<file path="src/rtl/fp_pkg.sv">
// Shared floating-point constants and the normalize-stage record for the
// multiplier back end (normalize, round, pack).
package fp_pkg;

    localparam int EXP_W    = 8;
    localparam int MANT_W   = 23;
    localparam int SIG_W    = 24;
    localparam int PROD_W   = 2 * SIG_W;
    localparam int EXP_BIAS = 127;
    localparam int EXP_MAX  = 255;

    localparam logic [31:0] POS_INF = 32'h7F80_0000;
    localparam logic [31:0] NEG_INF = 32'hFF80_0000;
    localparam logic [31:0] ZERO    = 32'h0000_0000;

    // Normalized product plus the bits needed for rounding. The exponent
    // carries one extra bit so a normalization carry to 256 is not lost.
    typedef struct packed {
        logic              sign;
        logic [EXP_W:0]    exp;
        logic              ovf;
        logic              udf;
        logic              zero;
        logic [MANT_W-1:0] mant;
        logic              guard;
        logic              round;
        logic              sticky;
    } norm_t;

    // Signed infinity used for every overflowing result.
    function automatic logic [31:0] signed_inf(input logic sign);
        return sign ? NEG_INF : POS_INF;
    endfunction

endpackage

</file>
<file path="src/rtl/rne_rounder.sv">
// Round-to-nearest-even on a 23-bit fraction given guard, round and sticky.
module rne_rounder
    import fp_pkg::*;
(
    input  logic [MANT_W-1:0] mant,
    input  logic              guard,
    input  logic              round,
    input  logic              sticky,
    output logic [MANT_W-1:0] rounded,
    output logic              carry,
    output logic              inexact
);

    logic          inc;
    logic [MANT_W:0] sum;

    // Round up above the halfway point, or exactly at it when the lsb is odd.
    always_comb begin
        inc     = guard & (round | sticky | mant[0]);
        sum     = {1'b0, mant} + {{MANT_W{1'b0}}, inc};
        rounded = sum[MANT_W-1:0];
        carry   = sum[MANT_W];
        inexact = guard | round | sticky;
    end

endmodule

</file>
<file path="src/rtl/fp_mul_norm_round.sv">
// Two-stage back end of a single-precision multiplier: S1 normalizes the
// 48-bit significand product, S2 rounds to nearest-even and packs the
// IEEE-754 word with exception flags. The whole pipe stalls together.
module fp_mul_norm_round
    import fp_pkg::*;
(
    input  logic              clk,
    input  logic              rst_n,
    input  logic              in_valid,
    output logic              in_ready,
    input  logic              in_sign,
    input  logic [EXP_W-1:0]  in_exp,
    input  logic              in_ovf,
    input  logic              in_udf,
    input  logic              in_zero,
    input  logic [PROD_W-1:0] in_mant,
    output logic              out_valid,
    input  logic              out_ready,
    output logic [31:0]       out_result,
    output logic              out_ovf,
    output logic              out_udf,
    output logic              out_inexact
);

    logic              advance;
    logic              s1_valid;
    norm_t             s1;
    norm_t             s1_next;
    logic [MANT_W-1:0] rnd_mant;
    logic              rnd_carry;
    logic              rnd_inexact;
    logic [EXP_W+1:0]  exp_final;
    logic [31:0]       pack_result;
    logic              pack_ovf;
    logic              pack_udf;
    logic              pack_inexact;

    assign advance  = !out_valid || out_ready;
    assign in_ready = advance;

    // Pick the fraction window by the product's leading bit (1x or 2x range).
    always_comb begin
        s1_next      = '0;
        s1_next.sign = in_sign;
        s1_next.ovf  = in_ovf;
        s1_next.udf  = in_udf;
        s1_next.zero = in_zero;
        if (in_mant[47]) begin
            s1_next.mant   = in_mant[46:24];
            s1_next.guard  = in_mant[23];
            s1_next.round  = in_mant[22];
            s1_next.sticky = |in_mant[21:0];
            s1_next.exp    = {1'b0, in_exp} + 9'd1;
        end else begin
            s1_next.mant   = in_mant[45:23];
            s1_next.guard  = in_mant[22];
            s1_next.round  = in_mant[21];
            s1_next.sticky = |in_mant[20:0];
            s1_next.exp    = {1'b0, in_exp};
        end
    end

    // S1 register: loads a new beat (or a bubble) whenever the pipe advances.
    always_ff @(posedge clk or negedge rst_n) begin
        if (!rst_n) begin
            s1_valid <= 1'b0;
            s1       <= '0;
        end else if (advance) begin
            s1_valid <= in_valid;
            if (in_valid) begin
                s1 <= s1_next;
            end
        end
    end

    rne_rounder u_rounder (
        .mant    (s1.mant),
        .guard   (s1.guard),
        .round   (s1.round),
        .sticky  (s1.sticky),
        .rounded (rnd_mant),
        .carry   (rnd_carry),
        .inexact (rnd_inexact)
    );

    // Pack the result; zero beats overflow, which beats underflow.
    always_comb begin
        exp_final    = {1'b0, s1.exp} + {{(EXP_W+1){1'b0}}, rnd_carry};
        pack_result  = {s1.sign, ZERO[30:0]};
        pack_ovf     = 1'b0;
        pack_udf     = 1'b0;
        pack_inexact = 1'b0;
        if (s1.zero) begin
            pack_result = {s1.sign, ZERO[30:0]};
        end else if (s1.ovf || exp_final >= 10'(EXP_MAX)) begin
            pack_result  = signed_inf(s1.sign);
            pack_ovf     = 1'b1;
            pack_inexact = 1'b1;
        end else if (s1.udf || exp_final == '0) begin
            pack_udf     = 1'b1;
            pack_inexact = 1'b1;
        end else begin
            pack_result  = {s1.sign, exp_final[EXP_W-1:0], rnd_mant};
            pack_inexact = rnd_inexact;
        end
    end

    // S2 / output register: holds the presented result while stalled.
    always_ff @(posedge clk or negedge rst_n) begin
        if (!rst_n) begin
            out_valid   <= 1'b0;
            out_result  <= '0;
            out_ovf     <= 1'b0;
            out_udf     <= 1'b0;
            out_inexact <= 1'b0;
        end else if (advance) begin
            out_valid <= s1_valid;
            if (s1_valid) begin
                out_result  <= pack_result;
                out_ovf     <= pack_ovf;
                out_udf     <= pack_udf;
                out_inexact <= pack_inexact;
            end
        end
    end

endmodule

</file>
<file path="config.mk">
export PLATFORM = ihp-sg13g2
export DESIGN_NAME = fp_mul_norm_round
export DESIGN_NICKNAME = d
export VERILOG_FILES = /design/src/rtl/fp_pkg.sv /design/src/rtl/rne_rounder.sv /design/src/rtl/fp_mul_norm_round.sv
export SDC_FILE = /design/constraint.sdc
export NUM_CORES = 1
export LEC_CHECK = 0
export ABC_AREA = 1
export ABC_CLOCK_PERIOD_IN_PS = 2500
export BUFFER_PORTS_ARGS = -buffer_cell sg13g2_buf_1
export CAP_MARGIN = 20
export CORE_MARGIN = 25
export CORE_UTILIZATION = 30
export DETAILED_ROUTE_END_ITERATION = 10
export PLACE_DENSITY_LB_ADDON = 0.3
export SLEW_MARGIN = 0
export SYNTH_ARGS = -nofsm -noshare
export SYNTH_HDL_FRONTEND = slang
export SYNTH_SLANG_ARGS = --single-unit
</file>
<file path="constraint.sdc">
create_clock -name clk -period 2.5 [get_ports clk]
set_clock_uncertainty 0.15 [all_clocks]
set_input_delay 0.375 -clock clk [delete_from_list [all_inputs] [get_ports clk]]
set_output_delay 0.375 -clock clk [all_outputs]
set_load 0.005 [all_outputs]
</file>
Yosys cells after proc, flatten, opt, wreduce, memory -nomap -nowiden
Index checks and enable logic that the tools add are counted.
{ "totals": {"ff_bits": 76, "in_bits": 64, "word_cells": 47} }
{ "classes": {"n_addsub": 3, "n_lt_le_gt_ge": 1, "muxes": 14, "bitwise": 5, "n_reduce_logical": 9} }
{ "ops": {"columns": ["operator", "count"], "rows": [
  ["$mux 32", 3],
  ["$mux 31", 1],
  ["$mux 26", 1],
  ["$add 23x1->24", 1],
  ["$reduce_or 22->1", 1],
  ["$reduce_or 21->1", 1],
  ["$add 9x1->10", 1],
  ["$ge 10x8->1 const B", 1],
  ["$logic_not 10->1", 1],
  ["$add 8x1->9 const B", 1],
  ["$mux 9", 1],
  ["$mux 1", 8],
  ["$or 1x1->1", 4],
  ["$reduce_and 2->1", 2],
  ["$logic_or 1x1->1", 3],
  ["$and 1x1->1", 1],
  ["$logic_not 1->1", 1]
]} }

Longest topological paths before layout
Gate-level depths: netlist of run 1.
{ "depth": {"ltp_word": 10, "mapped_depth": 19, "ltp_nobuf": 18} }

Cells and area by module
From an unflattened synthesis of run 1, not the netlist that was laid out.
{ "unflattened": {"hier_cells": 479, "area_unflattened_um2": 7284.7} }
{ "by_module_without_submodules": {"columns": ["mod", "n_inst", "cells_per_inst", "area_per_inst_um2", "seq_area_each_um2"], "rows": [
  ["fp_mul_norm_round", 1, 414, 6635.2, 3723.1],
  ["rne_rounder", 1, 65, 649.6, 0.0]
]} }

Least setup slack after synthesis of run 1
OpenSTA, ideal clock, no wires.
{ "synth_timing": {"kind": "reg2reg", "from": "reg s1[4] (netlist name)", "to": "reg out_result[12]", "setup_ps": 118, "t_arrival_ps": 1967, "t_required_ps": 2232, "slack_ps": 265, "stages_incl_launch_ff": 18, "path_buffers": 2, "period_less_slack_ps": 2235, "path_cell_list": "dfrbpq_1 > nand3_1 > nor3_2 > nand4_1 > nor3_2 > nand4_1 > nor3_2 > nand3_1 > nor3_2 > nand3_1 > nand2_2 > nor2_2 > nor2b_1 > nand3_1 > buf_4 > buf_8 > nand4_1 > nand2_1"} }
{ "synth_via": {"elab_chain_cells": 7, "word_cells_on_any_way": 9, "cone_classes": "add/sub (2); order compare (1); mux (3); reduce/logical (3)"} }
{ "synth_lines": {"columns": ["element", "line", "text"], "rows": [
  ["start, declared", "fp_mul_norm_round.sv:27", "norm_t s1;"],
  ["start signal, assigned", "fp_mul_norm_round.sv:71", "s1 <= s1_next;"],
  ["$add 23x1->24 (*)", "rne_rounder.sv:20", "sum = {1'b0, mant} + {{MANT_W{1'b0}}, inc};"],
  ["parallel branches: the longest is 4 deep, another holds $add 9x1->10", null, null],
  ["$mux 32 (*)", "fp_mul_norm_round.sv:95", "end else if (s1.ovf || exp_final >= 10'(EXP_MAX)) begin"],
  ["$mux 32 (*)", "fp_mul_norm_round.sv:93", "if (s1.zero) begin"],
  ["end signal, assigned", "fp_mul_norm_round.sv:119", "out_result <= pack_result;"],
  ["end, declared", "fp_mul_norm_round.sv:19", "output logic [31:0] out_result,"]
]} }
Mark *: on every way between the ends.
A chain may end at the register's enable or synchronous reset.

Worst setup path in the final report of run 1
{ "layout_timing": {"from": "reg s1[2] (netlist name)", "to": "reg out_result[20]"} }
{ "layout_via": {"elab_chain_cells": 8, "word_cells_on_any_way": 10, "cone_classes": "add/sub (2); order compare (1); mux (3); bitwise (1); reduce/logical (3)"} }
{ "layout_lines": {"columns": ["element", "line", "text"], "rows": [
  ["$and 1x1->1 (*)", "rne_rounder.sv:19", "inc = guard & (round | sticky | mant[0]);"],
  ["$add 23x1->24 (*)", "rne_rounder.sv:20", null],
  ["parallel branches: the longest is 4 deep, another holds $add 9x1->10", null, null],
  ["$mux 32 (*)", "fp_mul_norm_round.sv:95", null],
  ["$mux 32 (*)", "fp_mul_norm_round.sv:93", null]
]} }
Marks and branches as above.

==> run summary, run 1 <==
status = finished, violations left
violated checks = fanout limit, setup timing
CP Data Required Time = 2.53 ns
TritonRoute pass-1 iters = 4
max-fanout violation count = 1
Avg WL per Cell = 23.8 um
Worst setup EP type = flop
# diodes = 0
total die area = 44400 um2
# setup viols final = 2
die height = 211 um
gpl congestion = 0.584
worst min path class = in2reg
initial cell density of the core = 30.6%
antenna violations before repair = 0
Final min period = 2.51 ns
Skew-Pair Late Insertion Delay = 0.29 ns
Fin. Hold Viols = 0
Tcrit/Tclk final = 100%
Rows = 42
Finished Core Util = 37.7%
wire length on Metal2 = 8230 um
register area share after synthesis = 48.0%
Worst Setup Start Kind = flop
Worst-Margin Slew = 0.215 ns
crit-path max FO = 6
# DRC = 0
share of cells above drive strength 1 = 7.71%
CTS sink count = 76
synth unique cells = 25
clk buf depth = 2
CTS tree = done
Max Cap Viol = 0
Cell Pwr Density = 394 nW/um2
Pwr Total = 3.77 mW
Area Growth Syn to Fin = 23.5%
Metal4 wire len = 258 um
maximum clock frequency = 0.398 GHz
Slew Limit Headroom = 91.4%
Reg clk slew, reported paths = 0.03 ns
Fin Setup TNS = -0.0161 ns
P_leak = 1030 nW
Slew Limit Fails = 0
WL final = 16900 um
WL Metal3 = 8460 um
CP Data Arrival Time = 2.54 ns
CTS Buf Count = 17
synth warn = 1
area of the core = 25400 um2
PortBufs = 100
I/O pins = 101
largest net degree at the start of global routing = 17
dpl cells = 677
unrepaired setup endpoints after global routing = yes
Filler Cell Count = 1660
peak supply drop = 6.80 mV
drt via density = 5.62
Synth Area per Inst = 14.3 um2
hold-fix buffers at CTS = 0
final setup margin = -0.0103 ns
Detailed Route Iter0 Violations = 139
H-tree Lvls = 4
Layout Cells excl Fill = 713
Mapped Cells = 543
kind of critical path = reg2reg
first-pass GRT wire length = 26000 um
Tapcells = 0
nets@finish = 775
number of global-route vias before repair = 4153
Die Wd = 211 um
syn_nets = 607
DR vias = 4005
clock root cell = buf_8
Post-DP HPWL = 14400 um
Synth Register Bits = 76
gr ovfl total = 0
Tot GR Track Use = 5.10%
Synth Cell Area = 7750 um2
antenna-violating nets left = 0
[final cells by class]
class                           count  area, um2  area share (%)
Timing Repair Buffer              178       1390            14.5
Multi-Input combinational cell    377       3360            35.1
Inverter                           61        332            3.47
Clock buffer                       17        749            7.83
Sequential cell                    76       3730            38.9
Clock inverter                      4       21.8           0.227
[layout by cell type (no fill, tap or decap), drive strengths merged]
master and n:
nor2b 3, o21ai 63, xnor2 1, buf 195, or2 2, and4 1
inv 65, dfrbpq 76, mux2 1, nand3 20, nor3 31, nand4 31
nand2 117, a21oi 26, nor2 43, nor4 8, and2 3, nand2b 27
[cell usage after synthesis]
cell type	number	area (um2)
nand2_1	112	813
dfrbpq_1	76	3720
o21ai_1	63	572
inv_1	61	332
nor2_1	40	290
nand4_1	31	337
nand2b_1	27	245
a21oi_1	25	227
nor3_1	21	191
nand3_1	20	181
buf_1	17	123
nor3_2	10	163
buf_8	8	189
nor4_1	8	87.1
nand2_2	5	54.4
and2_1	3	27.2
buf_4	3	43.5
nor2_2	3	32.7
nor2b_1	3	27.2
or2_1	2	18.1
a21oi_2	1	14.5
and4_1	1	14.5
dlygate4sd2_1	1	14.5
mux2_1	1	18.1
xnor2_1	1	14.5
[cell families (layout without fill, tap and decap cells)]
group / after synthesis / in the layout / synth area share (%)
buffers and inverters: 90 / 260 / 9.06
AOI/OAI and AO/OA: 89 / 89 / 10.5
muxes: 1 / 1 / 0.234
and+or+nand+nor: 286 / 286 / 32.0
DFF: 76 / 76 / 48.0
xor gates and xnor gates: 1 / 1 / 0.187
[critical path, stage by stage, from the launching register on]
cell      delay (ns)
dfrbpq_2        0.20
nand2_2         0.07
nor3_2          0.14
nand4_1         0.18
nor3_2          0.16
nand4_1         0.17
nor3_2          0.13
nand3_1         0.14
nor3_2          0.13
nand3_1         0.13
nor3_2          0.12
nand4_1         0.16
nand3_1         0.14
buf_8           0.11
buf_2           0.09
nand4_1         0.12
nand2_1         0.05
[flip-flops by register name (all words and copies together) (netlist names)]
register / flops
s1_valid: 1
out_ovf: 1
out_udf: 1
s1: 39
out_result: 32
out_valid: 1
out_inexact: 1
[metal layers]
metal / global-route usage [%] / part of all wire (%)
Metal5: 0 / 0
Metal4: 0 / 1.5
Metal3: 9.09 / 50
Metal2: 11.5 / 49
[repair_timing]
action	4_1_cts	5_1_grt
gates resized for setup	0	22
setup buffers	0	15
endpoints found under the setup margin	0	34
[through the flow]
step | area (um2) | hold slack [ns] | setup slack, ns
3_5_place_dp | 8590 | 0.129 | 0.0126
5_1_grt | 9570 | 0.0868 | -0.218
6_report | 9570 | 0.116 | -0.0103
3_3_place_gp | 8590 | 0.127 | 0.0793
4_1_cts | 9360 | 0.0958 | 0.0144
2_1_floorplan | 7750 | 0.115 | 0.265
[final timing paths]
kind | start | end | slack [ns] | depth (start not counted)
max | s1[2] | out_result[20] | -0.01 | 16
min | in_sign | s1[38] | 0.12 | 3
max reg2reg | s1[2] | out_result[20] | -0.01 | 16
min reg2reg | out_result[0] | out_result[0] | 0.13 | 2
max in group asynchronous | rst_n | out_result[8] | 1.29 | 4
min in group asynchronous | rst_n | out_result[30] | 0.27 | 1
[power by group]
part	switching, mW	internal [mW]
Clock	0.384	0.961
Combinational	0.279	0.188
Sequential	0.0839	1.88
(Power assumes the default switching activity.)
==> inputs of run 2 (changes only) <==
--- a/config.mk
+++ b/config.mk
@@ -7,12 +7,14 @@
 export LEC_CHECK = 0
 export ABC_AREA = 1
 export ABC_CLOCK_PERIOD_IN_PS = 2500
-export BUFFER_PORTS_ARGS = -buffer_cell sg13g2_buf_1
+export BUFFER_PORTS_ARGS = -buffer_cell sg13g2_buf_2
 export CAP_MARGIN = 20
+export CELL_PAD_IN_SITES_DETAIL_PLACEMENT = 1
+export CELL_PAD_IN_SITES_GLOBAL_PLACEMENT = 1
 export CORE_MARGIN = 25
 export CORE_UTILIZATION = 30
 export DETAILED_ROUTE_END_ITERATION = 10
-export PLACE_DENSITY_LB_ADDON = 0.3
+export PLACE_DENSITY_LB_ADDON = 0.1
 export SLEW_MARGIN = 0
 export SYNTH_ARGS = -nofsm -noshare
 export SYNTH_HDL_FRONTEND = slang
==> run summary, run 2 (synthesized netlist as in run 1, its figures left out) <==
PortBufs = 100 (unchanged)
flop-to-flop setup slack = -0.16 ns (was -0.01 ns)
Reg clk slew, reported paths = 0.03 ns (about the same)
Max Cap Viol = 0 (unchanged)
DR vias = 4264 (was 4005)
CP Data Arrival Time = 2.69 ns (was 2.54 ns)
Worst setup EP type = flop (unchanged)
P_leak = 943 nW (was 1030 nW)
number of global-route vias before repair = 4744 (was 4153)
drt via density = 5.68 (was 5.62)
Filler Cell Count = 1883 (was 1660)
final setup margin = -0.155 ns (was -0.0103 ns)
top layer in use = Metal4 (unchanged)
Tapcells = 0 (unchanged)
Area Growth Syn to Fin = 29.5% (was 23.5%)
peak supply drop = 10.0 mV (was 6.80 mV)
CTS sink count = 76 (unchanged)
WL Metal3 = 10100 um (was 8460 um)
Skew-Pair Late Insertion Delay = 0.31 ns (was 0.29 ns)
maximum clock frequency = 0.377 GHz (was 0.398 GHz)
multi-input combinational cell area = 3370 um2 (was 3360 um2)
TritonRoute pass-1 iters = 4 (unchanged)
area of the core = 25400 um2 (unchanged)
I/O pins = 101 (unchanged)
commonest non-fill, non-tap cell in the layout = nand2_1 (was buf_1)
Cell Pwr Density = 384 nW/um2 (was 394 nW/um2)
Worst Setup Start Kind = flop (unchanged)
# setup viols final = 34 (was 2)
Final min period = 2.66 ns (was 2.51 ns)
H-tree Lvls = 4 (unchanged)
total die area = 44400 um2 (unchanged)
Avg WL per Cell = 26.7 um (was 23.8 um)
Largest regs = s1 (39), out_result (32) (unchanged)
crit-path max FO = 8 (was 6)
clock root cell = buf_8 (unchanged)
Die Wd = 211 um (unchanged)
WL final = 20100 um (was 16900 um)
Metal4 wire len = 210 um (was 258 um)
CP Data Required Time = 2.54 ns (was 2.53 ns)
cell mode on critical path = nor3_2 (unchanged)
unrepaired setup endpoints after global routing = yes (unchanged)
gpl congestion = 0.570 (was 0.584)
max FFs per register = 39 (unchanged)
antenna-violating nets left = 0 (unchanged)
hold-fix buffers at CTS = 0 (unchanged)
Tot GR Track Use = 6.07% (was 5.10%)
Fin. Hold Viols = 0 (unchanged)
Reg with most FFs = s1 (unchanged)
Tcrit/Tclk final = 106% (was 100%)
CTS Buf Count = 17 (unchanged)
CP max stage cell = dfrbpq_2 (unchanged)
worst min path class = in2reg (unchanged)
Fin Setup TNS = -3.42 ns (was -0.0161 ns)
Detailed Route Iter0 Violations = 151 (was 139)
Slew Limit Fails = 0 (unchanged)
most frequent cells in the layout = 110 x nand2_1, 106 x buf_2, 104 x buf_1 (was 168 x buf_1, 111 x nand2_1, 74 x dfrbpq_1)
# diodes = 0 (unchanged)
Crit path max-delay family = simple AND/OR/NAND/NOR gates (unchanged)
max-fanout violation count = 1 (unchanged)
Post-DP HPWL = 16000 um (was 14400 um)
Rows = 42 (unchanged)
kind of critical path = reg2reg (unchanged)
register area = 3730 um2 (about the same)
wire length on Metal2 = 9710 um (was 8230 um)
first-pass GRT wire length = 31000 um (was 26000 um)
Worst path max stage delay = 0.21 ns (was 0.20 ns)
Buffers & Inverters on Critical Path = 3 (was 2)
clk buf depth = 2 (unchanged)
status = finished, violations left (unchanged)
CTS tree = done (unchanged)
gr ovfl total = 0 (unchanged)
antenna violations before repair = 0 (unchanged)
initial cell density of the core = 30.6% (unchanged)
dpl cells = 682 (was 677)
crit path cell chain = buf_1 > nand2_2 > nor3_2 > nand4_1 > nor3_2 > nand4_1 > nor3_2 > nand3_1 > nor3_2 > nand3_1 > nor3_2 > nand4_1 > nand3_1 > buf_4 > buf_2 > nand4_1 > nand2_1 (was nand2_2 > nor3_2 > nand4_1 > nor3_2 > nand4_1 > nor3_2 > nand3_1 > nor3_2 > nand3_1 > nor3_2 > nand4_1 > nand3_1 > buf_8 > buf_2 > nand4_1 > nand2_1)
Layout Cells excl Fill = 751 (was 713)
die height = 211 um (unchanged)
violated checks = fanout limit, setup timing (unchanged)
largest net degree at the start of global routing = 17 (unchanged)
# DRC = 0 (unchanged)
Slew Limit Headroom = 91.1% (was 91.4%)
nets@finish = 813 (was 775)
share of cells above drive strength 1 = 21.4% (was 7.71%)
Worst-Margin Slew = 0.223 ns (was 0.215 ns)
run 2: cell type report:
cell class	instances	area share, %
clock buffers	17	7.46
multi-input cells	377	33.5
flip-flops and latches	76	37.1
repair buffers	216	18.3
inverters	61	3.34
clock inverters	4	0.217
run 2: report_power, final:
group	internal [mW]	switching [mW]	total (mW)
logic	0.225	0.300	0.524
registers	1.88	0.0883	1.97
clock network	0.962	0.403	1.37
total	3.06	0.791	3.86
run 2: path summary, 6_finish.rpt:
check	start	cells after the start	end
max in group asynchronous	rst_n	4	s1[19]
worst min register to register	out_result[3]	2	out_result[3]
worst max-delay path	s1[2]	17	out_result[3]
min in group asynchronous	rst_n	1	out_result[26]
worst min-delay path	in_zero	3	s1[26]
worst max register to register	s1[2]	17	out_result[3]
run 2: metal layers:
metal / GRT usage (%) / vias to the layer above
Metal5: 0 / -
Metal4: 0.118 / 0
Metal3: 11.0 / 38
Metal2: 13.4 / 1962
Metal1: - / 2264
run 2: repair_timing:
action | in CTS | in global routing
endpoints found under the setup margin | 22 | 34
gates resized for setup | 1 | 19
pin swaps | 6 | 15
setup buffers | 35 | 17
run 2: worst reg2reg max path, stage delays in order, from the launching register on:
cell	delay, ns
dfrbpq_2	0.21
buf_1	0.10
nand2_2	0.07
nor3_2	0.14
nand4_1	0.19
nor3_2	0.13
nand4_1	0.17
nor3_2	0.15
nand3_1	0.14
nor3_2	0.11
nand3_1	0.12
nor3_2	0.10
nand4_1	0.20
nand3_1	0.12
buf_4	0.13
buf_2	0.12
nand4_1	0.13
nand2_1	0.05
run 2: stage by stage:
step | power, mW | util (%) | hold slack, ns | area [um2] | setup slack (ns)
6_report | 3.86 | 39.6 | 0.110 | 10000 | -0.155
5_1_grt | 4.03 | 39.6 | 0.114 | 10000 | -0.331
4_1_cts | 3.86 | 38.8 | 0.0892 | 9830 | 0.000266
3_5_place_dp | 2.47 | 34.7 | 0.133 | 8810 | -0.0735
3_3_place_gp | 2.46 | 34.7 | 0.127 | 8810 | 0.0202
2_1_floorplan | 2.25 | - | 0.115 | 7750 | 0.265
